[config.mk]
export PLATFORM = ihp-sg13g2
export DESIGN_NAME = particle_render
export DESIGN_NICKNAME = d
export VERILOG_FILES = /design/src/rtl/particle_pkg.sv /design/src/rtl/particle_row_scan.sv /design/src/rtl/particle_render.sv
export SDC_FILE = /design/constraint.sdc
export NUM_CORES = 1
export LEC_CHECK = 0
export BUFFER_PORTS_ARGS = -buffer_cell sg13g2_buf_1
export CORE_AREA = 20 20 394 397
export CTS_BUF_LIST = sg13g2_buf_4 sg13g2_buf_8
export CTS_CLUSTER_DIAMETER = 50
export CTS_CLUSTER_SIZE = 8
export DETAILED_ROUTE_END_ITERATION = 8
export DIE_AREA = 0 0 414 417
export GPL_TIMING_DRIVEN = 0
export MAX_ROUTING_LAYER = Metal4
export PLACE_DENSITY = 0.75
export SKIP_LAST_GASP = 1
export SLEW_MARGIN = 10
export SYNTH_ARGS = -nofsm -noshare
export SYNTH_HDL_FRONTEND = slang
export SYNTH_SLANG_ARGS = --single-unit
[constraint.sdc]
create_clock -name clk -period 3.2 [get_ports clk]
set_input_delay 0.8 -clock clk [delete_from_list [all_inputs] [get_ports clk]]
set_output_delay 0.8 -clock clk [all_outputs]
set_load 0.005 [all_outputs]
[src/rtl/particle_pkg.sv]
// Shared definitions for the particle renderer: frame-buffer size,
// coordinate type, FSM state encoding and an on-grid helper.
package particle_pkg;

   localparam int FB_DIM = 16;

   typedef logic signed [31:0] coord_t;

   typedef enum logic [2:0] {
      IDLE,
      CAPTURE,
      CLEAR,
      PLOT,
      WAIT_VS,
      SWAP
   } state_t;

   // True when a coordinate lands inside 0..FB_DIM-1 (signed compare).
   function automatic logic on_grid(input coord_t c);
      return (c >= 0) && (c < FB_DIM);
   endfunction

endpackage

[src/rtl/particle_row_scan.sv]
// Display row scanner: holds each row for SCAN_DIV cycles, wraps 15->0,
// and flags the very last cycle of row 15 (vsync) so the renderer can
// swap buffers exactly as the scan returns to row 0.
module particle_row_scan
   import particle_pkg::*;
#(
   parameter int SCAN_DIV = 1024
) (
   input  logic       clk,
   input  logic       reset,
   output logic [3:0] row_sel,
   output logic [3:0] row_next,
   output logic       vsync
);

   localparam int DIV_W = (SCAN_DIV > 1) ? $clog2(SCAN_DIV) : 1;

   logic [DIV_W-1:0] div_reg;
   logic [3:0]       row_reg;
   logic             terminal;

   assign terminal = (div_reg == DIV_W'(SCAN_DIV - 1));
   assign row_next = terminal ? row_reg + 4'd1 : row_reg;
   assign vsync    = terminal && (row_reg == 4'(FB_DIM - 1));
   assign row_sel  = row_reg;

   // Free-running divider and row counter, never gated by the renderer.
   always_ff @(posedge clk) begin
      if (reset) begin
         div_reg <= '0;
         row_reg <= '0;
      end else begin
         div_reg <= terminal ? '0 : div_reg + 1'b1;
         row_reg <= row_next;
      end
   end

endmodule

[src/rtl/particle_render.sv]
// Double-buffered 16x16 particle renderer. A frame request captures the
// four particle positions, clears the back buffer, plots one particle per
// cycle, then waits for the end of the scan to copy back->front.
// Optional feature macro: PARTICLE_TRAIL_EN (clear loads back from front,
// fully zeroing only on every 8th frame).
module particle_render
   import particle_pkg::*;
#(
   parameter int NUM_P    = 4,
   parameter int SCAN_DIV = 1024
) (
   input  logic        clk,
   input  logic        reset,
   input  logic        frame_req,
   input  coord_t      x0,
   input  coord_t      x1,
   input  coord_t      x2,
   input  coord_t      x3,
   input  coord_t      y0,
   input  coord_t      y1,
   input  coord_t      y2,
   input  coord_t      y3,
   output logic [3:0]  row_sel,
   output logic [15:0] col_data,
   output logic        busy,
   output logic        frame_done,
   output logic [2:0]  clip_cnt
);

   localparam logic [2:0] LAST_P = 3'(NUM_P - 1);

   state_t      state_reg, state_next;
   coord_t      cap_x [0:3];
   coord_t      cap_y [0:3];
   logic [15:0] back_reg  [0:FB_DIM-1];
   logic [15:0] front_reg [0:FB_DIM-1];
   logic [15:0] col_data_reg;
   logic [2:0]  pidx_reg;
   logic [2:0]  clip_acc_reg;
   logic [2:0]  clip_cnt_reg;
   logic [3:0]  row_next;
   logic        vsync;
`ifdef PARTICLE_TRAIL_EN
   logic [2:0]  frame_cnt_reg;
`endif

   coord_t      px, py;
   logic        p_hit;
   logic [3:0]  p_row, p_col;

   particle_row_scan #(.SCAN_DIV(SCAN_DIV)) u_scan (
      .clk      (clk),
      .reset    (reset),
      .row_sel  (row_sel),
      .row_next (row_next),
      .vsync    (vsync)
   );

   // Particle being plotted this cycle; y is flipped so positive y is up.
   assign px    = cap_x[pidx_reg[1:0]];
   assign py    = cap_y[pidx_reg[1:0]];
   assign p_hit = on_grid(px) && on_grid(py);
   assign p_row = 4'(FB_DIM - 1) - py[3:0];
   assign p_col = px[3:0];

   assign col_data = col_data_reg;
   assign clip_cnt = clip_cnt_reg;

   // FSM state register.
   always_ff @(posedge clk) begin
      if (reset) state_reg <= IDLE;
      else       state_reg <= state_next;
   end

   // FSM next-state and status outputs; requests outside IDLE are dropped.
   always_comb begin
      state_next = state_reg;
      busy       = 1'b1;
      frame_done = 1'b0;
      case (state_reg)
         IDLE: begin
            busy = 1'b0;
            if (frame_req) state_next = CAPTURE;
         end
         CAPTURE: state_next = CLEAR;
         CLEAR:   state_next = PLOT;
         PLOT:    if (pidx_reg == LAST_P) state_next = WAIT_VS;
         WAIT_VS: if (vsync) state_next = SWAP;
         SWAP: begin
            frame_done = 1'b1;
            state_next = IDLE;
         end
         default: begin
            busy       = 1'b0;
            state_next = IDLE;
         end
      endcase
   end

   // Snapshot of particle positions so later input changes cannot leak in.
   always_ff @(posedge clk) begin
      if (reset) begin
         for (int i = 0; i < 4; i++) begin
            cap_x[i] <= '0;
            cap_y[i] <= '0;
         end
      end else if (state_reg == CAPTURE) begin
         cap_x[0] <= x0;  cap_y[0] <= y0;
         cap_x[1] <= x1;  cap_y[1] <= y1;
         cap_x[2] <= x2;  cap_y[2] <= y2;
         cap_x[3] <= x3;  cap_y[3] <= y3;
      end
   end

   // Back buffer drawing: one-cycle clear, then one particle per cycle.
   always_ff @(posedge clk) begin
      if (reset) begin
         for (int r = 0; r < FB_DIM; r++) back_reg[r] <= '0;
         pidx_reg     <= '0;
         clip_acc_reg <= '0;
      end else begin
         case (state_reg)
            CLEAR: begin
               pidx_reg     <= '0;
               clip_acc_reg <= '0;
               for (int r = 0; r < FB_DIM; r++) begin
`ifdef PARTICLE_TRAIL_EN
                  back_reg[r] <= (frame_cnt_reg == 3'd7) ? 16'h0000 : front_reg[r];
`else
                  back_reg[r] <= 16'h0000;
`endif
               end
            end
            PLOT: begin
               pidx_reg <= pidx_reg + 3'd1;
               if (p_hit) back_reg[p_row][p_col] <= 1'b1;
               else       clip_acc_reg <= clip_acc_reg + 3'd1;
            end
            default: ;
         endcase
      end
   end

   // Presentation side: buffer swap, clip count and frame counter.
   always_ff @(posedge clk) begin
      if (reset) begin
         for (int r = 0; r < FB_DIM; r++) front_reg[r] <= '0;
         clip_cnt_reg <= '0;
`ifdef PARTICLE_TRAIL_EN
         frame_cnt_reg <= '0;
`endif
      end else if (state_reg == SWAP) begin
         for (int r = 0; r < FB_DIM; r++) front_reg[r] <= back_reg[r];
         clip_cnt_reg <= clip_acc_reg;
`ifdef PARTICLE_TRAIL_EN
         frame_cnt_reg <= frame_cnt_reg + 3'd1;
`endif
      end
   end

   // Column register tracks next cycle's front row so it always matches
   // row_sel, including the cycle right after a swap.
   always_ff @(posedge clk) begin
      if (reset)                   col_data_reg <= '0;
      else if (state_reg == SWAP)  col_data_reg <= back_reg[row_next];
      else                         col_data_reg <= front_reg[row_next];
   end

endmodule

==> out/results.env, run 1 <==
OUTCOME='finished, violations left'
VIOLATIONS='fanout limit'
HOLDCRITSTARTPOINT='back_reg[10][6]'
GRT_SETUP_UNREPAIRED='yes'
GROUTE.LAYER.METAL2.USAGE_PCT=34.8
PLACEDINSTANCEAREA_SQ_UM=79500
GRT_USE_METAL3_PCT=25.3
INSERTION_DELAY_NS=0.45
CTS_INSERTED_BUFFERS=172
MOSTFREQUENTLAYOUTCELL='sg13g2_nand2_1'
WORSTSETUPPATHTYPE='flip-flop to output port'
MAX-CLOCK-PATH-BUFFERS=4
AREA_GROWTH_PCT=21.6
DPL.HPWL_MICRONS=167000
HOLD_SLACK_NS=0.295
DRV.MAX_CAP_VIOLATION_COUNT=0
FRACTION_OF_FINAL_LAYOUT_CELLS_WITH_DRIVE_STRENGTH_GREATER_THAN_1_PCT=6.56
POWER.CLOCK.FRACTION_PCT=33.5
YS_TOP_CELLS_BY_AREA='sg13g2_dfrbpq_1 57%, sg13g2_nand2_1 9.3%, sg13g2_o21ai_1 4.4%, sg13g2_a22oi_1 4.3%, sg13g2_a21oi_1 4.0%'
RATIO_OF_ROUTED_VIAS_TO_STANDARD_CELLS=6.35
SYNTHCELLS=3916
START_UTIL_PCT=49.7
GRT_START_MAX_NET_PINS=17
MAXSLEWHEADROOM_PCT=77.4
FINALHOLDVIOLATIONS=0
COUNT_OF_ROUTING_VIOLATIONS_AFTER_THE_OPENING_DETAILED_ROUTE_ITERATION=3415
HOLD-PATH-ENDPOINT='back_reg[10][6]'
YS_FF_LATCH=812
TRACK_USAGE_PCT=21.0
POSTROUTEANTENNANETS=0
CORE_REGION_AREA_SQ_UM=140000
SYNTH-WARNING-COUNT=1
MIN_PERIOD_NS=3.11
R2R_START='u_scan.div_reg[2]'
ANTENNA_DIODE_COUNT=0
FINAL_CELL_MIX='893 x sg13g2_nand2_1, 814 x sg13g2_buf_1, 812 x sg13g2_dfrbpq_1, 812 x sg13g2_tiehi, 337 x sg13g2_o21ai_1'
CLOCK_SKEW_NS=0.0190
SYN-MEAN-INSTANCE-AREA_SQ_UM=17.7
ROUTE.LAYER.METAL2.WL_MICRONS=89000
CLOCK-SINKS=812
WORST_HOLD_PATH_TYPE='flip-flop to flip-flop'
RR_WORST_DEPTH=17
FINAL_MIN_PERIOD_OVER_CLOCK_PERIOD_PCT=97.3
DIE_WIDTH_MICRONS=414
WORSTREG2REGEND='col_data[12]'
NUMBER_OF_MAX_FANOUT_VIOLATIONS_IN_THE_FINAL_REPORT=1
CRITPATHARRIVALTIME_NS=2.31
CP_MAX_FO=8
PLACE.PORT_BUFFERS=282
MAX-VDD-IR-DROP_mV=12.0
CRITPATHREQUIREDTIME_NS=2.40
GRT-OVFL-TOTAL=0
DESIGN.FINAL.NETS=5735
DIE_HEIGHT_MICRONS=417
DETAIL_ROUTE.FIRST_PASS.ITERATIONS=5
GR-USAGE-METAL4_PCT=2.00
YOSYSTOPAREACELL='sg13g2_dfrbpq_1'
DR_WL_METAL4_MICRONS=21900
SYNTH.TOP_CELL.AREA_SHARE_PCT=57.3
LAYOUT_CELL_AREA_EXCL_FILL_SQ_UM=84400
FMAXACHIEVABLE_MHz=321
PWR-SHARE-SEQ_PCT=62.4
POST_SYNTH_INSTANCE_AREA_SQ_UM=69400
P_COMB_SHARE_PCT=4.0
ANTENNA_FOUND_INITIAL=1
CTS_TREE='done'
DETAIL_ROUTE.DRC_VIOLATIONS=0
ROUTED_WIRE_LENGTH_PER_INSTANCE_MICRONS=37.3
WORSTSETUPSTARTPOINTTYPE='flip-flop'
VIAS_IN_THE_FIRST_GLOBAL_ROUTE=33897
ROUTE.METAL3.WL_MICRONS=96100
CLOCK_H_TREE_LEVELS=5
GRT_PASS1_WL_MICRONS=290000
CTS_ROOT_BUFFER='sg13g2_buf_8'
TOP_USAGE_LAYER='Metal2'
WORSTMARGINPINSLEW_NS=0.567
MAXSLEWVIOLCOUNT=0
CLK_TRANSITION_REPORTED_PATHS_NS=0.03
POWER_SWITCHING_SHARE_PCT=16.8
TAPCELLCOUNT=0
WHS_PATH_DEPTH=2
NET-SWITCHING-POWER_mW=3.79
DIE_AREA_SQ_UM=173000
YOSYS.CELL_TYPES.COUNT=36
R2R_SLACK_NS=0.17
I_O_PIN_COUNT=284
SYNTH_SEQUENTIAL_AREA_RATIO_PCT=57.3
DETAILROUTE.VIA_COUNT=35242
FLOORPLAN.ROWS=99
FINALWEIGHTEDCONGESTION=0.764
TIMING.FINAL.SETUP_VIOLATIONS=0
WIRELENGTH_MICRONS=207000
CELLINTERNALPOWER_mW=18.8
LEAKAGEPOWER_nW=3870
CRIT_PATH_END_KIND='output port'
POWER-PER-CELL-AREA_nW_PER_UM2=267
-- power by group through the flow --
stage,Sequential [mW],Clock (mW),Combinational [mW]
floorplan,14.2,0,0.479
global placement,14.2,0,0.765
detailed placement,14.2,0,0.865
CTS,14.1,7.49,0.869
global route,14.1,7.90,0.989
finish,14.1,7.57,0.906
-- cell usage after synthesis --
library cell       n
sg13g2_a21o_1     17
sg13g2_a21oi_1   303
sg13g2_a21oi_2     1
sg13g2_a221oi_1   29
sg13g2_a22oi_1   278
sg13g2_and2_1     13
sg13g2_and3_1      2
sg13g2_and4_1      5
sg13g2_buf_1     249
sg13g2_buf_16     17
sg13g2_buf_2      45
sg13g2_buf_4      38
sg13g2_buf_8      20
sg13g2_dfrbpq_1  812
sg13g2_inv_1     277
sg13g2_inv_2       2
sg13g2_mux2_1     64
sg13g2_mux4_1     62
sg13g2_nand2_1   893
sg13g2_nand2b_1   25
sg13g2_nand3_1    79
sg13g2_nand3b_1   12
sg13g2_nand4_1    47
sg13g2_nor2_1     70
sg13g2_nor2_2      1
sg13g2_nor2b_1    21
sg13g2_nor3_1     69
sg13g2_nor3_2      2
sg13g2_nor4_1     65
sg13g2_nor4_2      4
sg13g2_o21ai_1   337
sg13g2_or2_1      33
sg13g2_or4_1       4
sg13g2_tiehi       1
sg13g2_xnor2_1    11
sg13g2_xor2_1      8
-- final cells by class --
class                      count  area, sq um
multi-input combinational   2455        24100
clock inverter                53          399
inverter                     279         1520
fill                        7280        55300
buffer                       369         4010
sequential                   812        39800
tie                          812         5890
timing repair buffer         575         4200
clock buffer                 192         4530
-- worst max-delay path by stage --
stage	start	to	slack (ns)	cells after the start
finish	state_reg[2]	frame_done	0.09	12
global route	state_reg[2]	frame_done	-0.06	12
CTS	state_reg[2]	frame_done	-0.08	12
detailed placement	u_scan.div_reg[2]	col_data[12]	-0.10	17
global placement	state_reg[2]	frame_done	0.69	8
floorplan	reset	back_reg[10][10]	1.47	8
-- kinds of logic after synthesis --
kind of cell,after synthesis,share of synthesized area [%]
AND/OR/NAND/NOR,1345,15.6
AO/OA/AOI/OAI,965,13.6
flip-flops,812,57.3
buffers and inverters,648,7.97
multiplexers,126,5.08
XOR/XNOR,19,0.397
other,1,0.0105
-- critical path, cell delays in order (launching register included) --
cell and delay (ns):
sg13g2_dfrbpq_1 0.17, sg13g2_buf_2 0.07, sg13g2_buf_1 0.16, sg13g2_nand3b_1 0.12, sg13g2_buf_1 0.18, sg13g2_inv_2 0.09
sg13g2_buf_2 0.13, sg13g2_buf_2 0.17, sg13g2_buf_2 0.17, sg13g2_buf_4 0.18, sg13g2_buf_1 0.14, sg13g2_buf_4 0.16
sg13g2_buf_1 0.11
-- per-layer routing --
metal / vias to the layer above / share of wire (%)
Metal1: 16518 / -
Metal3: 2247 / 46
Metal5: - / 0
Metal2: 16477 / 43
Metal4: 0 / 11
-- per-stage QoR --
| stage | power, mW | worst slack (ns) | TNS (ns) | utilization (%) | std cells |
|---|---|---|---|---|---|
| 6_report | 22.6 | 0.0859 | 0 | 60.4 | 5547 |
| 5_1_grt | 23.0 | -0.0579 | -0.0579 | 60.4 | 5547 |
| 4_1_cts | 22.5 | -0.0848 | -0.0848 | 60.4 | 5547 |
| 3_5_place_dp | 15.1 | -0.104 | -0.111 | 56.9 | 5302 |
| 3_3_place_gp | 15.0 | 0.694 | 0 | 55.4 | 5009 |
| 2_1_floorplan | 14.7 | 1.47 | 0 | - | 4727 |
-- what timing repair did --
action,CTS,global route
setup buffers,0,0
gates resized for setup,5,8
setup endpoints to repair,8,10
pin swaps,0,2
hold buffers,0,0
Note: power is estimated with default switching activity, not from simulation.
==> run 2, diff against run 1 <==
--- a/config.mk
+++ b/config.mk
@@ -6,12 +6,12 @@
 export NUM_CORES = 1
 export LEC_CHECK = 0
 export BUFFER_PORTS_ARGS = -buffer_cell sg13g2_buf_1
-export CORE_AREA = 20 20 394 397
+export CORE_AREA = 18 18 392 395
 export CTS_BUF_LIST = sg13g2_buf_4 sg13g2_buf_8
 export CTS_CLUSTER_DIAMETER = 50
 export CTS_CLUSTER_SIZE = 8
 export DETAILED_ROUTE_END_ITERATION = 8
-export DIE_AREA = 0 0 414 417
+export DIE_AREA = 0 0 410 413
 export GPL_TIMING_DRIVEN = 0
 export MAX_ROUTING_LAYER = Metal4
 export PLACE_DENSITY = 0.75
==> constraint.sdc (replaced) <==
create_clock -name clk -period 3.8 [get_ports clk]
set_input_delay 0.95 -clock clk [delete_from_list [all_inputs] [get_ports clk]]
set_output_delay 0.95 -clock clk [all_outputs]
set_load 0.005 [all_outputs]
==> run 2 against run 1 <==
The flow still finishes with violations (fanout limit); die area fell by 1.9%; clock power fell by 15%; routed wire length barely moved; sequential power fell by 16%; hold slack improved by 0.0018 ns; register-to-register slack improved by 0.16 ns; non-clock buffer count did not move; power fell by 16%; critical path depth did not move; global-route usage rose by 0.27 points; via count rose by 0.30%; flip-flop and latch count did not move; critical path type unchanged.
==> out/results.env, run 2 (synthesis gave the netlist of run 1 again) <==
OUTCOME='finished, violations left'  # unchanged
VIOLATIONS='fanout limit'  # unchanged
CP_TOP_FAMILY='buffers and inverters'  # unchanged
CTS_INSERTED_BUFFERS=175  # was 172
START_UTIL_PCT=49.7  # unchanged
ANTENNA_FOUND_INITIAL=1  # unchanged
CLOCK_SKEW_NS=0.0183  # was 0.0190 ns
CTSRESIZECOUNT=0  # was 5
DIE_HEIGHT_MICRONS=413  # was 417 microns
ANTENNA_DIODE_COUNT=0  # unchanged
CLOCK-SINKS=812  # unchanged
AREA_GROWTH_PCT=21.6  # about the same
CP_CELL_SEQUENCE='buf_2 -> buf_1 -> nand3b_1 -> buf_1 -> inv_1 -> buf_2 -> buf_1 -> buf_1 -> buf_2 -> buf_1 -> buf_1 -> buf_1'  # was buf_2 -> buf_1 -> nand3b_1 -> buf_1 -> inv_2 -> buf_2 -> buf_2 -> buf_2 -> buf_4 -> buf_1 -> buf_4 -> buf_1
POSTROUTEANTENNANETS=0  # unchanged
DIE_WIDTH_MICRONS=410  # was 414 microns
NFILLCELLS=7207  # was 7,280
DETAIL_ROUTE.DRC_VIOLATIONS=0  # unchanged
MAXSLEWHEADROOM_PCT=77.4  # about the same
CTS_ROOT_BUFFER='sg13g2_buf_8'  # unchanged
RATIO_OF_ROUTED_VIAS_TO_STANDARD_CELLS=6.38  # was 6.35
FINALHOLDVIOLATIONS=0  # unchanged
DETAIL_ROUTE.FIRST_PASS.ITERATIONS=5  # unchanged
WIRELENGTH_MICRONS=207000  # about the same
HOLDBUFCOUNTCTS=0  # unchanged
CTS_TREE='done'  # unchanged
I_O_PIN_COUNT=284  # unchanged
FINAL_CELL_MIX='893 x sg13g2_nand2_1, 823 x sg13g2_buf_1, 812 x sg13g2_dfrbpq_1, 812 x sg13g2_tiehi, 337 x sg13g2_o21ai_1'  # was 893 x sg13g2_nand2_1, 814 x sg13g2_buf_1, 812 x sg13g2_dfrbpq_1, 812 x sg13g2_tiehi, 337 x sg13g2_o21ai_1
MOSTFREQUENTLAYOUTCELL='sg13g2_nand2_1'  # unchanged
DESIGN.FINAL.NETS=5738  # was 5,735
INSERTION_DELAY_NS=0.45  # about the same
MULTI_INPUT_COMB_AREA_SQ_UM=24100  # unchanged
FRACTION_OF_FINAL_LAYOUT_CELLS_WITH_DRIVE_STRENGTH_GREATER_THAN_1_PCT=6.43  # was 6.56%
FLOORPLAN.ROWS=99  # unchanged
FINAL-SEQ-AREA_SQ_UM=39800  # unchanged
GRT_SETUP_UNREPAIRED='no'  # was yes
PLACE.PORT_BUFFERS=282  # unchanged
TIMING.FINAL.SETUP_VIOLATIONS=0  # unchanged
FINAL_UTIL_PCT=60.4  # about the same
MAX-VDD-IR-DROP_mV=7.21  # was 12.0 mV
MAXSLEWVIOLCOUNT=0  # unchanged
GRT_PASS1_WL_MICRONS=291000  # was 290,000 microns
CRITPATHSLOWESTCELL='sg13g2_buf_2'  # was sg13g2_buf_1
TRACK_USAGE_PCT=21.3  # was 21.0%
DPL.HPWL_MICRONS=167000  # about the same
CLK_TRANSITION_REPORTED_PATHS_NS=0.03  # about the same
DETAILROUTE.VIA_COUNT=35347  # was 35,242
DIE_AREA_SQ_UM=169000  # was 173,000 sq um
CRITPATHARRIVALTIME_NS=2.64  # was 2.31 ns
FIN_SETUP_TNS_NS=0  # unchanged
FINAL_MIN_PERIOD_OVER_CLOCK_PERIOD_PCT=94.4
ROUTED_WIRE_LENGTH_PER_INSTANCE_MICRONS=37.4  # was 37.3 microns
SLOWEST_DELAY_NS=0.24  # was 0.18 ns
WORSTSETUPSTARTPOINTTYPE='flip-flop'  # unchanged
NUMBER_OF_MAX_FANOUT_VIOLATIONS_IN_THE_FINAL_REPORT=1  # unchanged
POWER-PER-CELL-AREA_nW_PER_UM2=226  # was 267 nW/um^2
TIMING.CRITICAL_PATH.MODE_CELL='sg13g2_buf_1'
WORST_HOLD_PATH_TYPE='flip-flop to flip-flop'  # unchanged
CLOCK_H_TREE_LEVELS=5  # unchanged
POSTCTSSETUPBUFFERS=0  # unchanged
WORST-PATH-BUF-INV=11  # unchanged
DRV.MAX_CAP_VIOLATION_COUNT=0  # unchanged
GRT-OVFL-TOTAL=0  # unchanged
GRT_START_MAX_NET_PINS=17  # unchanged
CRIT_PATH_END_KIND='output port'  # unchanged
MIN_PERIOD_NS=3.59
CP_MAX_FO=8  # unchanged
TAPCELLCOUNT=0  # unchanged
WORSTSETUPPATHTYPE='flip-flop to output port'  # unchanged
VIAS_IN_THE_FIRST_GLOBAL_ROUTE=34061  # was 33,897
CORE_REGION_AREA_SQ_UM=140000  # unchanged
WORSTMARGINPINSLEW_NS=0.568  # was 0.567 ns
FMAXACHIEVABLE_MHz=279
LEAKAGEPOWER_nW=3890  # was 3870 nW
CRITPATHREQUIREDTIME_NS=2.85  # was 2.40 ns
FINALWEIGHTEDCONGESTION=0.758  # was 0.764
COUNT_OF_ROUTING_VIOLATIONS_AFTER_THE_OPENING_DETAILED_ROUTE_ITERATION=3671  # was 3,415
MAX-CLOCK-PATH-BUFFERS=4  # unchanged
run 2: cell types whose count changed in the layout (fill, tap and decap cells not counted):
cell / delta
sg13g2_buf_8: -1
sg13g2_buf_2: -7
sg13g2_inv_1: -9
sg13g2_inv_2: -1
sg13g2_buf_1: +9
sg13g2_inv_8: +5
sg13g2_inv_4: -2
sg13g2_buf_4: -2
run 2: report_power, final:
group / internal [mW] / total, mW / switching [mW]
Combinational: 0.221 / 0.765 / 0.544
Sequential: 11.8 / 11.9 / 0.0704
Clock: 3.79 / 6.41 / 2.61
run 2: layout make-up:
| cell class | count | area share (%) |
|---|---|---|
| Multi-Input combinational cell | 2455 | 28.6 |
| Timing Repair Buffer | 575 | 4.95 |
| Clock buffer | 191 | 5.34 |
| Sequential cell | 812 | 47.1 |
| Inverter | 279 | 1.80 |
| Clock inverter | 46 | 0.490 |
| Tie cell | 812 | 6.98 |
| Buffer | 369 | 4.75 |
run 2: metal layers:
layer	up-vias	part of all wire, %	GRT usage, %	wire [microns]
Metal2	16668	43	35.4	89800
Metal4	0	10	1.69	21600
Metal3	2161	46	25.9	95600
Metal1	16518	-	-	-
Metal5	-	0	-	0
run 2: through the flow:
stage	instances	hold slack (ns)	worst slack, ns	instance area [sq um]	total power, mW
floorplan	4727	0.270	1.92	75300	12.4
global placement	5009	0.282	1.15	77400	12.6
detailed placement	5302	0.287	0.481	79500	12.7
CTS	5539	0.297	0.128	84400	18.9
global route	5539	0.307	0.0336	84400	19.4
finish	5539	0.296	0.211	84400	19.0
run 2: worst register-to-register path: cells and delay by family (launching register included):
| kind | cells | stage delay (ns) |
|---|---|---|
| buffers and inverters | 10 | 2.14 |
| flip-flops | 1 | 0.17 |
| XOR/XNOR | 1 | 0.20 |
| AO/OA/AOI/OAI | 2 | 0.24 |
| AND/OR/NAND/NOR | 4 | 0.56 |
run 2: worst paths after layout:
kind | from | endpoint | slack [ns] | cells past startpoint
worst max-delay path | state_reg[2] | frame_done | 0.21 | 12
worst min-delay path | back_reg[11][9] | back_reg[11][9] | 0.30 | 2
worst max register to register | u_scan.div_reg[2] | col_data[12] | 0.33 | 17
worst min register to register | back_reg[11][9] | back_reg[11][9] | 0.30 | 2
==> run 3, diff against run 2 <==
--- a/config.mk
+++ b/config.mk
@@ -6,12 +6,12 @@
 export NUM_CORES = 1
 export LEC_CHECK = 0
 export BUFFER_PORTS_ARGS = -buffer_cell sg13g2_buf_1
-export CORE_AREA = 18 18 392 395
+export CORE_AREA = 35 35 409 412
 export CTS_BUF_LIST = sg13g2_buf_4 sg13g2_buf_8
 export CTS_CLUSTER_DIAMETER = 50
 export CTS_CLUSTER_SIZE = 8
 export DETAILED_ROUTE_END_ITERATION = 8
-export DIE_AREA = 0 0 410 413
+export DIE_AREA = 0 0 444 447
 export GPL_TIMING_DRIVEN = 0
 export MAX_ROUTING_LAYER = Metal4
 export PLACE_DENSITY = 0.75
==> run 3 against run 2 <==
The flow still finishes with violations (fanout limit); count of clock-buffer cells in the layout down 1; hold slack worse by 0.00080 ns; sequential power barely moved; sequential share of layout area about the same; design area about the same; clock skew shrank 0.0036 ns; cell count barely moved; maximum frequency down 0.21%; first-iteration DRC count fell by 11%; largest power group unchanged; global-route usage is 3.0 points lower; power fell by 0.46%; die area increased by 17%; critical endpoint unchanged.
==> out/results.env, run 3 (synthesis gave the netlist of run 1 again) <==
OUTCOME='finished, violations left'  # unchanged
VIOLATIONS='fanout limit'  # unchanged
DR_WL_METAL4_MICRONS=19600  # was 21,600 microns
SLOWEST_DELAY_NS=0.24  # about the same
FINALHOLDVIOLATIONS=0  # unchanged
ROUTE.METAL3.WL_MICRONS=101000  # was 95,600 microns
ROUTED_WIRE_LENGTH_PER_INSTANCE_MICRONS=38.1  # was 37.4 microns
CRITPATHSLOWESTCELL='sg13g2_buf_1'  # was sg13g2_buf_2
CRIT_PATH_END_KIND='output port'  # unchanged
R2R_START='u_scan.div_reg[6]'  # was u_scan.div_reg[2]
FINALWEIGHTEDCONGESTION=0.756  # was 0.758
DETAIL_ROUTE.FIRST_PASS.ITERATIONS=8  # was 5
DETAILROUTE.VIA_COUNT=35103  # was 35,347
CRITPATHREQUIREDTIME_NS=2.85  # about the same
POSTROUTEANTENNANETS=0  # unchanged
POWER-PER-CELL-AREA_nW_PER_UM2=225  # was 226 nW/um^2
START_UTIL_PCT=50.1  # was 49.7%
DIE_WIDTH_MICRONS=444  # was 410 microns
TRACK_USAGE_PCT=18.4  # was 21.3%
LAYOUTNONFILLERINSTCOUNT=5543  # was 5,539
MAXSLEWVIOLCOUNT=0  # unchanged
CLOCK_H_TREE_LEVELS=5  # unchanged
CP_TOP_FAMILY='buffers and inverters'  # unchanged
DPL.HPWL_MICRONS=171000  # was 167,000 microns
FLOORPLAN.ROWS=98  # was 99
CP_MAX_FO=8  # unchanged
TIMING.CRITICAL_PATH.MODE_CELL='sg13g2_buf_1'  # unchanged
AREA_GROWTH_PCT=21.5  # was 21.6%
INSERTION_DELAY_NS=0.46  # was 0.45 ns
POSTCTSSETUPBUFFERS=0  # unchanged
R2R_SLACK_NS=0.27  # was 0.33 ns
VIAS_IN_THE_FIRST_GLOBAL_ROUTE=34010  # was 34,061
RR_WORST_DEPTH=17  # unchanged
ANTENNA_FOUND_INITIAL=0  # was 1
WORST_HOLD_PATH_TYPE='flip-flop to flip-flop'  # unchanged
DIE_HEIGHT_MICRONS=447  # was 413 microns
CLOCK-SINKS=812  # unchanged
HOLDCRITSTARTPOINT='back_reg[15][4]'  # was back_reg[11][9]
HOLD-PATH-ENDPOINT='back_reg[15][4]'  # was back_reg[11][9]
WORSTMARGINPINSLEW_NS=0.576  # was 0.568 ns
CRITPATHARRIVALTIME_NS=2.65  # was 2.64 ns
TIMING.FINAL.SETUP_VIOLATIONS=0  # unchanged
CTS_ROOT_BUFFER='sg13g2_buf_8'  # unchanged
MAX-VDD-IR-DROP_mV=6.21  # was 7.21 mV
DESIGN.FINAL.NETS=5736  # was 5,738
GRT_PASS1_WL_MICRONS=294000  # was 291,000 microns
GRT_START_MAX_NET_PINS=17  # unchanged
MIN_PERIOD_NS=3.60  # was 3.59 ns
MOSTFREQUENTLAYOUTCELL='sg13g2_nand2_1'  # unchanged
LEAKAGEPOWER_nW=3800  # was 3890 nW
CTS_INSERTED_BUFFERS=173  # was 175
RATIO_OF_ROUTED_VIAS_TO_STANDARD_CELLS=6.33  # was 6.38
PLACE.PORT_BUFFERS=282  # unchanged
TAPCELLCOUNT=0  # unchanged
WORSTREG2REGEND='col_data[12]'  # unchanged
CTSRESIZECOUNT=0  # unchanged
GRT_SETUP_UNREPAIRED='no'  # unchanged
COUNT_OF_ROUTING_VIOLATIONS_AFTER_THE_OPENING_DETAILED_ROUTE_ITERATION=3249  # was 3,671
PLACED_CELLS=5301  # was 5,302
FINAL_UTIL_PCT=60.9  # was 60.4%
WORST-PATH-BUF-INV=11  # unchanged
CLOCK_SKEW_NS=0.0148  # was 0.0183 ns
WORSTSETUPSTARTPOINTTYPE='flip-flop'  # unchanged
ANTENNA_DIODE_COUNT=0  # unchanged
DRV.MAX_CAP_VIOLATION_COUNT=0  # unchanged
WORSTSETUPPATHTYPE='flip-flop to output port'  # unchanged
CP_CELL_SEQUENCE='buf_2 -> buf_1 -> nand3b_1 -> buf_1 -> inv_1 -> buf_2 -> buf_1 -> buf_1 -> buf_2 -> buf_1 -> buf_2 -> buf_1'  # was buf_2 -> buf_1 -> nand3b_1 -> buf_1 -> inv_1 -> buf_2 -> buf_1 -> buf_1 -> buf_2 -> buf_1 -> buf_1 -> buf_1
FINAL_CELL_MIX='893 x sg13g2_nand2_1, 822 x sg13g2_buf_1, 812 x sg13g2_dfrbpq_1, 812 x sg13g2_tiehi, 337 x sg13g2_o21ai_1'  # was 893 x sg13g2_nand2_1, 823 x sg13g2_buf_1, 812 x sg13g2_dfrbpq_1, 812 x sg13g2_tiehi, 337 x sg13g2_o21ai_1
DIE_AREA_SQ_UM=198000  # was 169,000 sq um
WIRELENGTH_MICRONS=211000  # was 207,000 microns
GRT-OVFL-TOTAL=0  # unchanged
FINAL_MIN_PERIOD_OVER_CLOCK_PERIOD_PCT=94.6  # was 94.4%
CORE_REGION_AREA_SQ_UM=139000  # was 140,000 sq um
ROUTE.LAYER.METAL2.WL_MICRONS=90300  # was 89,800 microns
MAX-CLOCK-PATH-BUFFERS=4  # unchanged
CTS_TREE='done'  # unchanged
DETAIL_ROUTE.DRC_VIOLATIONS=0  # unchanged
MAXSLEWHEADROOM_PCT=77.0  # was 77.4%
FRACTION_OF_FINAL_LAYOUT_CELLS_WITH_DRIVE_STRENGTH_GREATER_THAN_1_PCT=6.35  # was 6.43%
WHS_PATH_DEPTH=2  # unchanged
OVERALL_POWER_mW=19.0  # about the same
FIN_SETUP_TNS_NS=0  # unchanged
CLK_TRANSITION_REPORTED_PATHS_NS=0.03  # about the same
I_O_PIN_COUNT=284  # unchanged
FMAXACHIEVABLE_MHz=278  # was 279 MHz
HOLDBUFCOUNTCTS=0  # unchanged
NUMBER_OF_MAX_FANOUT_VIOLATIONS_IN_THE_FINAL_REPORT=1  # unchanged
==> run 3: cell types whose count changed in the layout (fill, tap and decap cells not counted), sizes merged <==
cell	change
inv	+5
buf	-1
==> run 3: worst max-delay path by stage <==
stage	depth (start not counted)	slack [ns]	from	to
after floorplan	8	1.92	reset	back_reg[10][10]
after global placement	8	1.09	state_reg[2]	frame_done
after detailed placement	17	0.52	u_scan.div_reg[6]	col_data[12]
after CTS	12	0.04	state_reg[2]	frame_done
after global routing	12	0.05	state_reg[2]	frame_done
final	12	0.20	state_reg[2]	frame_done
==> run 3: area by class of cell <==
type	instances	area [sq um]
Fill cell	7141	54200
Sequential cell	812	39800
Buffer	369	4010
Tie cell	812	5890
Clock buffer	190	4480
Clock inverter	51	390
Timing Repair Buffer	575	4180
Inverter	279	1520
Multi-Input combinational cell	2455	24100
==> run 3: power by group <==
part | total [mW] | switching (mW) | internal (mW)
logic | 0.758 | 0.537 | 0.220
clock network | 6.32 | 2.57 | 3.76
registers | 11.9 | 0.0704 | 11.8
total | 19.0 | 3.17 | 15.8
==> run 3: routing by layer <==
layer,track usage (%),vias to the layer above,share of wire [%]
Metal5,-,-,0
Metal4,1.57,0,9.3
Metal3,23.3,2028,48
Metal2,29.1,16565,43
Metal1,-,16510,-
==> run 3: stage by stage <==
stage / worst slack (ns) / hold slack (ns) / area, sq um
2_1_floorplan: 1.92 / 0.270 / 75300
3_3_place_gp: 1.09 / 0.282 / 77400
3_5_place_dp: 0.522 / 0.287 / 79500
4_1_cts: 0.0392 / 0.295 / 84300
5_1_grt: 0.0546 / 0.309 / 84400
6_report: 0.204 / 0.296 / 84400
==> run 3: tightest hold or removal path: cells and delay by family, from the launching register on <==
kind             cells  cell delay [ns]
AND/OR/NAND/NOR      1             0.04
AO/OA/AOI/OAI        1             0.04
flip-flops           1             0.19
